$ cat src/rtl/act_pingpong_mem_if.sv
// act_pingpong_mem_if
// Bundles the write, read, swap and status signals of the ping-pong
// activation memory so the block and its users share one port.
//   wr_en, wr_entry, wr_y, wr_x, wr_data : write request and address/word
//   rd_en, rd_entry, rd_y, rd_x           : read request and address
//   swap                                  : exchange write and read banks
//   rd_data, rd_valid, rd_err             : registered read response
//   wr_bank, fill_cnt, full               : bank selection and fill status
// The master modport drives requests; the slave modport is the memory.
interface act_pingpong_mem_if #(
  parameter int ENTRY_NUM = 1,
  parameter int DIM       = 1,
  parameter int DATA_SIZE = 64
);
  localparam int EW  = (ENTRY_NUM > 1) ? $clog2(ENTRY_NUM) : 1;
  localparam int DW  = (DIM > 1) ? $clog2(DIM) : 1;
  localparam int CAP = ENTRY_NUM * DIM * DIM;
  localparam int FW  = ($clog2(CAP + 1) > 1) ? $clog2(CAP + 1) : 1;

  logic                 wr_en;
  logic [EW-1:0]        wr_entry;
  logic [DW-1:0]        wr_y;
  logic [DW-1:0]        wr_x;
  logic [DATA_SIZE-1:0] wr_data;
  logic                 rd_en;
  logic [EW-1:0]        rd_entry;
  logic [DW-1:0]        rd_y;
  logic [DW-1:0]        rd_x;
  logic                 swap;
  logic [DATA_SIZE-1:0] rd_data;
  logic                 rd_valid;
  logic                 rd_err;
  logic                 wr_bank;
  logic [FW-1:0]        fill_cnt;
  logic                 full;

  modport master (
    output wr_en, wr_entry, wr_y, wr_x, wr_data,
    output rd_en, rd_entry, rd_y, rd_x, swap,
    input  rd_data, rd_valid, rd_err, wr_bank, fill_cnt, full
  );

  modport slave (
    input  wr_en, wr_entry, wr_y, wr_x, wr_data,
    input  rd_en, rd_entry, rd_y, rd_x, swap,
    output rd_data, rd_valid, rd_err, wr_bank, fill_cnt, full
  );
endinterface

$ cat src/rtl/act_pingpong_mem.sv
// act_pingpong_mem
// Double-buffered activation map store. One bank is filled by writes while
// the other is read; swap exchanges their roles. Each bank holds ENTRY_NUM
// square DIM x DIM maps of DATA_SIZE-bit words.
// Ports:
//   clk  : sole clock, rising edge
//   rst  : synchronous active-high reset (storage is not cleared)
//   bus  : act_pingpong_mem_if slave modport (requests in, read result and
//          fill status out)
module act_pingpong_mem #(
  parameter     NAME      = "DEFAULT ACT MEM",
  parameter int ENTRY_NUM = 1,
  parameter int DIM       = 1,
  parameter int DATA_SIZE = 64
) (
  input logic               clk,
  input logic               rst,
  act_pingpong_mem_if.slave bus
);
  localparam int EW  = (ENTRY_NUM > 1) ? $clog2(ENTRY_NUM) : 1;
  localparam int DW  = (DIM > 1) ? $clog2(DIM) : 1;
  localparam int CAP = ENTRY_NUM * DIM * DIM;
  localparam int AW  = (CAP > 1) ? $clog2(CAP) : 1;
  localparam int FW  = ($clog2(CAP + 1) > 1) ? $clog2(CAP + 1) : 1;

  // One extra bit so the limits themselves are representable.
  localparam logic [EW:0]   ENTRY_LIM = (EW + 1)'(ENTRY_NUM);
  localparam logic [DW:0]   DIM_LIM   = (DW + 1)'(DIM);
  localparam logic [FW-1:0] CAP_F     = FW'(CAP);

  // The label only identifies the instance; this empty block keeps it referenced.
  if ($bits(NAME) == 0) begin : g_unlabelled
  end

  function automatic logic [AW-1:0] lin_addr(input logic [EW-1:0] e,
                                             input logic [DW-1:0] y,
                                             input logic [DW-1:0] x);
    int a;
    a = (int'(e) * DIM + int'(y)) * DIM + int'(x);
    return AW'(a);
  endfunction

  logic [DATA_SIZE-1:0] mem_q [2][CAP];

  logic                 wr_bank_q, wr_bank_d;
  logic [FW-1:0]        fill_cnt_q, fill_cnt_d;
  logic [DATA_SIZE-1:0] rd_data_q, rd_data_d;
  logic                 rd_valid_q, rd_valid_d;
  logic                 rd_err_q, rd_err_d;

  logic          wr_ok;
  logic          rd_in_range;
  logic [AW-1:0] wr_addr;
  logic [AW-1:0] rd_addr;
  logic          rd_bank;

  always_comb begin
    wr_ok = bus.wr_en
            && ({1'b0, bus.wr_entry} < ENTRY_LIM)
            && ({1'b0, bus.wr_y} < DIM_LIM)
            && ({1'b0, bus.wr_x} < DIM_LIM);
    rd_in_range = ({1'b0, bus.rd_entry} < ENTRY_LIM)
                  && ({1'b0, bus.rd_y} < DIM_LIM)
                  && ({1'b0, bus.rd_x} < DIM_LIM);
    wr_addr = lin_addr(bus.wr_entry, bus.wr_y, bus.wr_x);
    rd_addr = lin_addr(bus.rd_entry, bus.rd_y, bus.rd_x);
    rd_bank = ~wr_bank_q;
  end

  // Swap wins over the fill increment: a write accepted on the swap edge
  // belongs to the old bank and must not count toward the new one.
  always_comb begin
    wr_bank_d  = wr_bank_q;
    fill_cnt_d = fill_cnt_q;
    rd_data_d  = rd_data_q;
    rd_valid_d = 1'b0;
    rd_err_d   = 1'b0;

    if (bus.swap) begin
      wr_bank_d  = ~wr_bank_q;
      fill_cnt_d = '0;
    end else if (wr_ok && (fill_cnt_q != CAP_F)) begin
      fill_cnt_d = fill_cnt_q + 1'b1;
    end

    // Read uses the pre-swap read bank; rd_data holds when idle.
    if (bus.rd_en) begin
      rd_valid_d = 1'b1;
      if (rd_in_range) begin
        rd_data_d = mem_q[rd_bank][rd_addr];
      end else begin
        rd_err_d  = 1'b1;
        rd_data_d = '0;
      end
    end
  end

  always_ff @(posedge clk) begin
    if (rst) begin
      wr_bank_q  <= 1'b0;
      fill_cnt_q <= '0;
      rd_data_q  <= '0;
      rd_valid_q <= 1'b0;
      rd_err_q   <= 1'b0;
    end else begin
      wr_bank_q  <= wr_bank_d;
      fill_cnt_q <= fill_cnt_d;
      rd_data_q  <= rd_data_d;
      rd_valid_q <= rd_valid_d;
      rd_err_q   <= rd_err_d;
    end
  end

  // Storage has no reset; a write presented during reset is discarded.
  always_ff @(posedge clk) begin
    if (!rst && wr_ok) begin
      mem_q[wr_bank_q][wr_addr] <= bus.wr_data;
    end
  end

  assign bus.rd_data  = rd_data_q;
  assign bus.rd_valid = rd_valid_q;
  assign bus.rd_err   = rd_err_q;
  assign bus.wr_bank  = wr_bank_q;
  assign bus.fill_cnt = fill_cnt_q;
  assign bus.full     = (fill_cnt_q == CAP_F);
endmodule
$ cat src/flat_wrapper.sv
// flat-port wrapper written by rule: the top's interface ports become plain ports
module act_pingpong_mem_flat 
#(
  parameter     NAME      = "               ",
  parameter int ENTRY_NUM = 1,
  parameter int DIM       = 1,
  parameter int DATA_SIZE = 64
)
  (clk, rst, bus_wr_en, bus_wr_entry, bus_wr_y, bus_wr_x, bus_wr_data, bus_rd_en, bus_rd_entry, bus_rd_y, bus_rd_x, bus_swap, bus_rd_data, bus_rd_valid, bus_rd_err, bus_wr_bank, bus_fill_cnt, bus_full);
  act_pingpong_mem_if #(.ENTRY_NUM(ENTRY_NUM), .DIM(DIM), .DATA_SIZE(DATA_SIZE)) bus_i ();
  input logic clk;
  input logic rst;
  input wire logic [$bits(bus_i.wr_en)-1:0] bus_wr_en;
  input wire logic [$bits(bus_i.wr_entry)-1:0] bus_wr_entry;
  input wire logic [$bits(bus_i.wr_y)-1:0] bus_wr_y;
  input wire logic [$bits(bus_i.wr_x)-1:0] bus_wr_x;
  input wire logic [$bits(bus_i.wr_data)-1:0] bus_wr_data;
  input wire logic [$bits(bus_i.rd_en)-1:0] bus_rd_en;
  input wire logic [$bits(bus_i.rd_entry)-1:0] bus_rd_entry;
  input wire logic [$bits(bus_i.rd_y)-1:0] bus_rd_y;
  input wire logic [$bits(bus_i.rd_x)-1:0] bus_rd_x;
  input wire logic [$bits(bus_i.swap)-1:0] bus_swap;
  output wire logic [$bits(bus_i.rd_data)-1:0] bus_rd_data;
  output wire logic [$bits(bus_i.rd_valid)-1:0] bus_rd_valid;
  output wire logic [$bits(bus_i.rd_err)-1:0] bus_rd_err;
  output wire logic [$bits(bus_i.wr_bank)-1:0] bus_wr_bank;
  output wire logic [$bits(bus_i.fill_cnt)-1:0] bus_fill_cnt;
  output wire logic [$bits(bus_i.full)-1:0] bus_full;
  assign bus_i.wr_en = bus_wr_en;
  assign bus_i.wr_entry = bus_wr_entry;
  assign bus_i.wr_y = bus_wr_y;
  assign bus_i.wr_x = bus_wr_x;
  assign bus_i.wr_data = bus_wr_data;
  assign bus_i.rd_en = bus_rd_en;
  assign bus_i.rd_entry = bus_rd_entry;
  assign bus_i.rd_y = bus_rd_y;
  assign bus_i.rd_x = bus_rd_x;
  assign bus_i.swap = bus_swap;
  assign bus_rd_data = bus_i.rd_data;
  assign bus_rd_valid = bus_i.rd_valid;
  assign bus_rd_err = bus_i.rd_err;
  assign bus_wr_bank = bus_i.wr_bank;
  assign bus_fill_cnt = bus_i.fill_cnt;
  assign bus_full = bus_i.full;
  act_pingpong_mem #(.NAME(NAME), .ENTRY_NUM(ENTRY_NUM), .DIM(DIM), .DATA_SIZE(DATA_SIZE)) u_core (.clk(clk), .rst(rst), .bus(bus_i));
endmodule
$ cat config.mk
export PLATFORM = asap7
export DESIGN_NAME = act_pingpong_mem_flat
export DESIGN_NICKNAME = d
export VERILOG_FILES = /design/src/rtl/act_pingpong_mem_if.sv /design/src/rtl/act_pingpong_mem.sv /design/src/flat_wrapper.sv
export SDC_FILE = /design/constraint.sdc
export NUM_CORES = 1
export LEC_CHECK = 0
export BUFFER_PORTS_ARGS = -buffer_cell BUFx2_ASAP7_75t_R
export CAP_MARGIN = 5
export CORE_MARGIN = 0.75
export CORE_UTILIZATION = 45
export CORNER = BC
export DETAILED_ROUTE_END_ITERATION = 8
export GPL_TIMING_DRIVEN = 0
export PLACE_DENSITY = 0.64
export SYNTH_ARGS = -nofsm -noshare
export SYNTH_HDL_FRONTEND = slang
export SYNTH_SLANG_ARGS = --single-unit
$ cat constraint.sdc
# times in ps, capacitances in fF
create_clock -name clk -period 363 [get_ports clk]
set_clock_uncertainty 10 [all_clocks]
set_input_delay 18.15 -clock clk [delete_from_list [all_inputs] [get_ports clk]]
set_output_delay 18.15 -clock clk [all_outputs]
set_load 5 [all_outputs]
==> run summary, run 1 <==
Status - finished clean
Levels on crit path - 3
M2 WL - 1050 um
Crit path buf inv count - 3
Register bit total from synthesis - 196
DP HPWL - 1590 um
Clock share of power - 27.6%
Yosys warning count - 1
Hold Startpoint - bus_rd_en
Leakage - 106 nW
CP Capture Type - output pin
Overall Power - 0.00260 W
Share of cells above drive strength 1 - 60.2%
# port buffers - 142
Worst-path cell chain - INVx2, BUFx2, BUFx2
H-tree Lvls - 4
Mean Syn Cell Area - 0.141 um^2
Post-synthesis cell count - 856
Total grt overflow - 0
Yosys top cell area share - 47.5%
DRC - 0
Switching Share - 26.6%
Clk root buf - BUFx4
Compound-cell area share of the yosys netlist - 23.2%
Register area share after synthesis - 47.5%
CP dominant cell by count - BUFx2
Minimum clock period - 207 ps
Global-route wire length before repair - 3880 um
Routed Antenna Nets - 0
Slew Limit Fails - 0
Worst path required time - 335 ps
Worst slew pin tran - 53.3 ps
Mapped Nets - 931
Layout overhead on the synthesized area - 36.8%
CP max stage delay - 49 ps
Hold endpoint - u_core.bus.rd_data[42]$_SDFFE_PP0P_
Avg Vias per Cell - 5.95
Switch Pwr - 0.000693 W
Mapped Area - 120 um^2
Full die area - 319 um^2
Largest cells by area after synthesis - DFFHQNx1 47%, AO21x2 9.5%, AND2x2 9.4%, NOR2x1 9.3%, OAI22x1 7.8%
Pin count of the biggest net entering global routing - 19
Antenna cells - 0
Fmax - 4840 MHz
FF-to-FF End - u_core.mem_q[1][18]$_DFFE_PP_
Logic pwr share - 26.9%
Xor/xnor cell area share of the yosys netlist - 0.133%
Slowest cell on crit path - DFFHQNx1
Finish-stage setup viols - 0
Die W - 17.9 um
Fill cells - 1,430
Die Ht - 17.9 um
CTS tree - done
Fin crit share - 56.9%
Avg WL per Cell - 1.70 um
Clock tree buffer depth - 2
WHS Path Cells - 5
Max_cap viols - 0
Adder-Cell Fraction of Synth Area - 0%
Via count of the routed design - 8,819
Site Rows - 60
Simple-Gate Fraction of Synth Area - 19.6%
Yosys top cell by area - DFFHQNx1
RSZ-0062 raised after global routing - false
Wire length on M3 - 1260 um
WL final - 2510 um
Int Power - 0.00191 W
M4 wire len - 132 um
Cell family with most CP delay - buffers and inverters
Placed instance area - 134 um^2
Largest vdd supply drop - 6120 uV
Setup bufs post-CTS - 0
Io pins - 144
Largest family of logic cells by synthesized area - compound AO/OA/AOI/OAI gates
WS Path Type - flop to output pin
Top sig layer - M5
Fin area - 165 um^2
Hold slack - 2.46 ps
Clock transition at path regs - 15 ps
CTS sink cnt - 196
R2R setup slack - 175 ps
Crit path DAT - 178 ps
Worst Reg-to-Reg Cells - 7
Crit-path max FO - 10
Netlist cell types - 20
Post-Place Worst Slack - 176 ps
Num CTS Buffers - 17
Worst-skew pair later-pin latency - 64 ps
HP Class - primary input to flop
Slew headroom - 83.4%
Initial DRC count - 97
Final Hold Viols - 0
GP Congestion - 0.523
Initial Util - 45.6%
Core area - 264 um^2
Final worst slack - 156 ps
First-pass DRT Iterations - 3
Cell Pwr Density - 15,800 nW/um^2
Setup_tns - 0 ps
Total GRT Usage - 9.38%
Vias in the first global route - 8,302
CP startpoint kind - flop
# nets final - 1,425
Reg2reg start - u_core.bus.wr_bank$_SDFFE_PP0P_
Sequential power share - 45.4%
-- per-stage QoR --
| stage | instances | util [%] |
|---|---|---|
| 2_1_floorplan | 856 | - |
| 3_3_place_gp | 1118 | 50.8 |
| 3_5_place_dp | 1118 | 50.8 |
| 4_1_cts | 1378 | 59.5 |
| 5_1_grt | 1481 | 62.3 |
| 6_report | 1481 | 62.3 |
-- cell type report --
type	instances	area, um^2	share of cell area, %
sequential	196	57.2	34.7
multi-input combinational	523	51.7	31.4
timing repair buffer	475	34.6	21.0
buffer	65	8.37	5.08
clock buffer	20	4.48	2.72
tap	120	3.50	2.13
inverter	72	3.18	1.93
clock inverter	10	1.65	1.00
-- layer usage --
metal	track usage, %	up-vias
M5	2.42	0
M2	21.4	4628
M4	2.45	102
M7	0	-
M6	0	0
M1	-	3759
M3	19.4	330
-- flip-flops by register name, summed over array words and instances (netlist names) --
signal,flops
u_core.bus.rd_data,64
u_core.bus.rd_err,1
u_core.mem_q,128
u_core.bus.wr_bank,1
u_core.bus.fill_cnt,1
u_core.bus.rd_valid,1
-- power groups by stage --
stage          Sequential (W)  Combinational [W]  Clock [W]
3_5_place_dp          0.00121           0.000557          0
5_1_grt               0.00119           0.000733   0.000748
3_3_place_gp          0.00121           0.000555          0
2_1_floorplan         0.00120           0.000497          0
6_report              0.00118           0.000701   0.000718
4_1_cts               0.00118           0.000659   0.000725
-- worst max path at each step --
stage | endpoint | from
2_1_floorplan | u_core.bus.rd_data[17]$_SDFFE_PP0P_ | u_core.bus.wr_bank$_SDFFE_PP0P_
3_3_place_gp | u_core.bus.rd_data[59]$_SDFFE_PP0P_ | u_core.bus.wr_bank$_SDFFE_PP0P_
3_5_place_dp | u_core.bus.rd_data[48]$_SDFFE_PP0P_ | u_core.bus.wr_bank$_SDFFE_PP0P_
4_1_cts | bus_wr_bank | u_core.bus.wr_bank$_SDFFE_PP0P_
5_1_grt | bus_wr_bank | u_core.bus.wr_bank$_SDFFE_PP0P_
6_report | bus_wr_bank | u_core.bus.wr_bank$_SDFFE_PP0P_
-- Yosys cell counts --
library cell / count
OR2x2: 1
NOR2x1: 128
OAI22x1: 64
AO21x2: 112
AND2x2: 130
BUFx12f: 14
BUFx6f: 7
AO21x1: 80
BUFx3: 11
OR3x1: 1
INVx1: 70
DFFHQNx1: 196
AND5x2: 2
OA211x2: 1
BUFx4f: 7
INVx2: 2
XNOR2x2: 1
NOR2x2: 1
AND3x1: 2
BUFx2: 26
-- layout by cell type, fill, tap and decap left out --
master,synthesis,final
AO21x2,112,112
BUFx4,0,1
BUFx2,26,501
NOR2x2,1,1
CKINVDCx6p67,0,1
CKINVDCx5p33,0,1
BUFx12,0,1
AND5x2,2,2
AND2x2,130,130
OR2x2,1,1
BUFx10,0,16
BUFx4f,7,7
XNOR2x2,1,1
INVx5,0,3
DFFHQNx1,196,196
AND3x1,2,2
BUFx3,11,11
BUFx6f,7,7
AO21x1,80,80
OA211x2,1,1
INVx8,0,3
OR3x1,1,1
NOR2x1,128,128
BUFx24,0,2
INVx6,0,2
INVx2,2,2
BUFx12f,14,14
OAI22x1,64,64
INVx1,70,70
-- timing repair --
| item | CTS | global route |
|---|---|---|
| hold buffers | 230 | 103 |
| hold endpoints to repair | 176 | 90 |
| resized for setup | 0 | 0 |
-- cells by family after synthesis --
kind of cell	after synthesis
xor+xnor	1
buf+inv	137
compound gates	257
flops	196
simple gates	265
-- tightest hold or removal path, cell delays in order --
cell and delay [ps]:
BUFx2 10, BUFx2 15, BUFx3 22, OAI22x1 8, AND2x2 13
(Power assumes the default switching activity.)
==> run 2: changes to the inputs <==
--- a/config.mk
+++ b/config.mk
@@ -5,6 +5,7 @@
 export SDC_FILE = /design/constraint.sdc
 export NUM_CORES = 1
 export LEC_CHECK = 0
+export ABC_AREA = 1
 export BUFFER_PORTS_ARGS = -buffer_cell BUFx2_ASAP7_75t_R
 export CAP_MARGIN = 5
 export CORE_MARGIN = 0.75
@@ -12,7 +13,7 @@
 export CORNER = BC
 export DETAILED_ROUTE_END_ITERATION = 8
 export GPL_TIMING_DRIVEN = 0
-export PLACE_DENSITY = 0.64
+export PLACE_DENSITY = 0.63
 export SYNTH_ARGS = -nofsm -noshare
 export SYNTH_HDL_FRONTEND = slang
 export SYNTH_SLANG_ARGS = --single-unit
==> constraint.sdc (replaced) <==
# times in ps, capacitances in fF
create_clock -name clk -period 190 [get_ports clk]
set_clock_uncertainty 10 [all_clocks]
set_input_delay 9.5 -clock clk [delete_from_list [all_inputs] [get_ports clk]]
set_output_delay 9.5 -clock clk [all_outputs]
set_load 5 [all_outputs]
==> run 2 against run 1 <==
Effect of this change: worst hold slack lost 1.4 ps; final cell count grew 28%; non-clock buffer count grew 72; clock power grew 70%; sequential share of layout area shrank 7.5 points; global-route usage grew 0.097 points; first-iteration DRC count grew 28%; critical path type is now flop to flop; die area grew 32%; critical path depth grew 4.
==> run summary, run 2 <==
Initial Util - 45.5% (-0.11 points)
Clock transition at path regs - 14 ps (about the same)
Share of cells above drive strength 1 - 42.7% (-18 points)
Slew headroom - 83.1% (-0.22 points)
Worst path required time - 235 ps (-100 ps)
DRC - 0 (unchanged)
Status - finished clean
Switch Pwr - 0.00156 W (+130%)
Most frequent cell after synthesis - INVx1
Int Power - 0.00333 W (+75%)
Overall Power - 0.00490 W (+88%)
Via count of the routed design - 11,394 (+29%)
RSZ-0062 raised after global routing - false
Post-synthesis cell count - 1,211 (+41%)
Io pins - 144 (unchanged)
Core area - 359 um^2 (+36%)
Logic pwr share - 31.1% (+4.2 points)
Mean Syn Cell Area - 0.135 um^2 (-4.1%)
Largest cells by area after synthesis - DFFHQNx1 35%, AOI21x1 14%, NOR3x1 13%, NOR2x2 9.2%, NAND2x1 7.1%
H-tree Lvls - 4 (unchanged)
# nets final - 1,824 (+28%)
Simple-Gate Fraction of Synth Area - 34.4% (+15 points)
Vias in the first global route - 11,118 (+34%)
Compound-cell area share of the yosys netlist - 17.2% (-6.0 points)
Leading register cell type out of synthesis - DFFHQNx1
Num CTS Buffers - 17 (unchanged)
Switching Share - 32.0% (+5.3 points)
Max_cap viols - 0 (unchanged)
Antenna cells - 0 (unchanged)
Largest family of logic cells by synthesized area - simple AND/OR/NAND/NOR gates
Adder-Cell Fraction of Synth Area - 0% (unchanged)
Yosys top cell by area - DFFHQNx1
Hold Startpoint - bus_rd_en
Fill cells - 1,928 (+35%)
CTS tree - done
Most frequent cells in the layout - 555 x BUFx2, 199 x INVx1, 196 x DFFHQNx1
Mapped Area - 163 um^2 (+36%)
Routed Antenna Nets - 0 (unchanged)
Setup_tns - 0 ps (unchanged)
Clock share of power - 24.8% (-2.8 points)
Mapped Nets - 1,286 (+38%)
Site Rows - 70 (+17%)
Worst-skew pair later-pin latency - 64 ps (about the same)
Yosys top cell area share - 35.0% (-12 points)
Fin area - 210 um^2 (+28%)
Leakage - 128 nW (+21%)
Layout Cells excl Fill - 1,900 (+28%)
Finish-stage setup viols - 0 (unchanged)
Clk root buf - BUFx4
Worst slew pin tran - 54.0 ps (+0.715 ps)
Commonest cells in the synthesized netlist - 199 x INVx1, 196 x DFFHQNx1, 192 x AOI21x1
Cell Pwr Density - 23,300 nW/um^2 (+47%)
CTS sink cnt - 196 (unchanged)
Largest vdd supply drop - 8950 uV (+46%)
Crit-path max FO - 10 (unchanged)
Minimum clock period - 185 ps
Fmax - 5410 MHz
Die W - 20.5 um (+15%)
First-pass DRT Iterations - 4 (+1)
Die Ht - 20.5 um (+15%)
GP Congestion - 0.535 (+2.4%)
WS Path Type - flop to flop
Sequential power share - 44.1% (-1.3 points)
Leading cell type in the layout, fill and taps excluded - BUFx2
Avg Vias per Cell - 6.00 (+0.71%)
Initial DRC count - 124 (+28%)
Total GRT Usage - 9.47% (+0.097 points)
Top reg by flops - u_core.mem_q
Avg WL per Cell - 1.73 um (+1.9%)
Layout overhead on the synthesized area - 28.7%
Global-route wire length before repair - 5200 um (+34%)
Slew Limit Fails - 0 (unchanged)
CP startpoint kind - flop
Final Hold Viols - 0 (unchanged)
Dpl cells - 1,493 (+34%)
Ys async rst share - 0% (unchanged)
CP Capture Type - flop
Register area share after synthesis - 35.0% (-12 points)
WL final - 3290 um (+31%)
Netlist cell types - 21 (+5.0%)
Crit path DAT - 229 ps (+51 ps)
Yosys warning count - 1 (unchanged)
# port buffers - 142 (unchanged)
Placed instance area - 178 um^2 (+32%)
Full die area - 422 um^2 (+32%)
DP HPWL - 2180 um (+37%)
CP Launch Point - u_core.bus.wr_bank$_SDFFE_PP0P_
HP Class - primary input to flop
Hold slack - 1.07 ps (-1.38 ps)
Reg2reg start - u_core.bus.wr_bank$_SDFFE_PP0P_
Total grt overflow - 0 (unchanged)
Clock tree buffer depth - 2 (unchanged)
Register bit total from synthesis - 196 (unchanged)
Largest register FFs - 128 (unchanged)
Pin count of the biggest net entering global routing - 17 (-2)
Fin crit share - 97.2%
WHS Path Cells - 6 (+1)
Xor/xnor cell area share of the yosys netlist - 0% (-0.13 points)
Worst Reg-to-Reg Cells - 7 (unchanged)
[run 2: metrics by stage]
stage | worst slack, ps | utilization [%]
2_1_floorplan | 32.6 | -
3_3_place_gp | 14.5 | 49.5
3_5_place_dp | 14.4 | 49.5
4_1_cts | 2.77 | 57.2
5_1_grt | 0.655 | 58.5
6_report | 5.32 | 58.5
[run 2: kinds of logic after synthesis]
kind of cell,Yosys count
and+or+nand+nor,462
buffers and inverters,296
AOI/OAI and AO/OA,257
DFF,196
[run 2: worst paths after layout]
path / end / slack [ps]
hold / removal: u_core.bus.rd_data[38]$_SDFFE_PP0P_ / 1
hold reg to reg: u_core.bus.rd_data[0]$_SDFFE_PP0P_ / 36
setup / recovery: u_core.mem_q[0][44]$_DFFE_PP_ / 5
setup reg to reg: u_core.mem_q[0][44]$_DFFE_PP_ / 5
[run 2: power by group through the flow]
stage	Combinational [W]	Clock, W	Sequential, W
after floorplan	0.00119	0	0.00220
after global placement	0.00134	0	0.00221
after detailed placement	0.00135	0	0.00221
after CTS	0.00150	0.00123	0.00216
after global routing	0.00160	0.00127	0.00217
final	0.00152	0.00122	0.00216
[run 2: repair_timing]
item | CTS | global route
gates cloned | 0 | 0
setup buffers | 2 | 0
endpoints found under the hold margin | 146 | 46
gates resized for setup | 7 | 4
endpoints found under the setup margin | 1 | 7
hold buffers | 308 | 70
[run 2: critical path: stages, from the launching register on]
cell	delay, ps
DFFHQNx1	39
BUFx6f	15
BUFx6f	13
BUFx6f	17
BUFx6f	19
BUFx3	27
AOI21x1	13
NOR2x1	10
[run 2: area by class of cell]
type                            count  area (um^2)  share of cell area [%]
Inverter                          203         9.00                    4.28
Multi-Input combinational cell    719         84.2                    40.1
Timing Repair Buffer              522         38.2                    18.1
Clock buffer                       23         4.21                    2.00
Tap cell                          140         4.08                    1.94
Sequential cell                   196         57.2                    27.2
Buffer                             90         12.8                    6.10
Clock inverter                      7        0.569                   0.270
[run 2: routing by layer]
layer	share of wire [%]	wire length (um)	GRT usage [%]
M2	40	1320	20.9
M3	53	1730	20.8
M4	4.7	153	1.78
M5	2.5	81	2.17
M6	0	0	0
M7	0	0	0
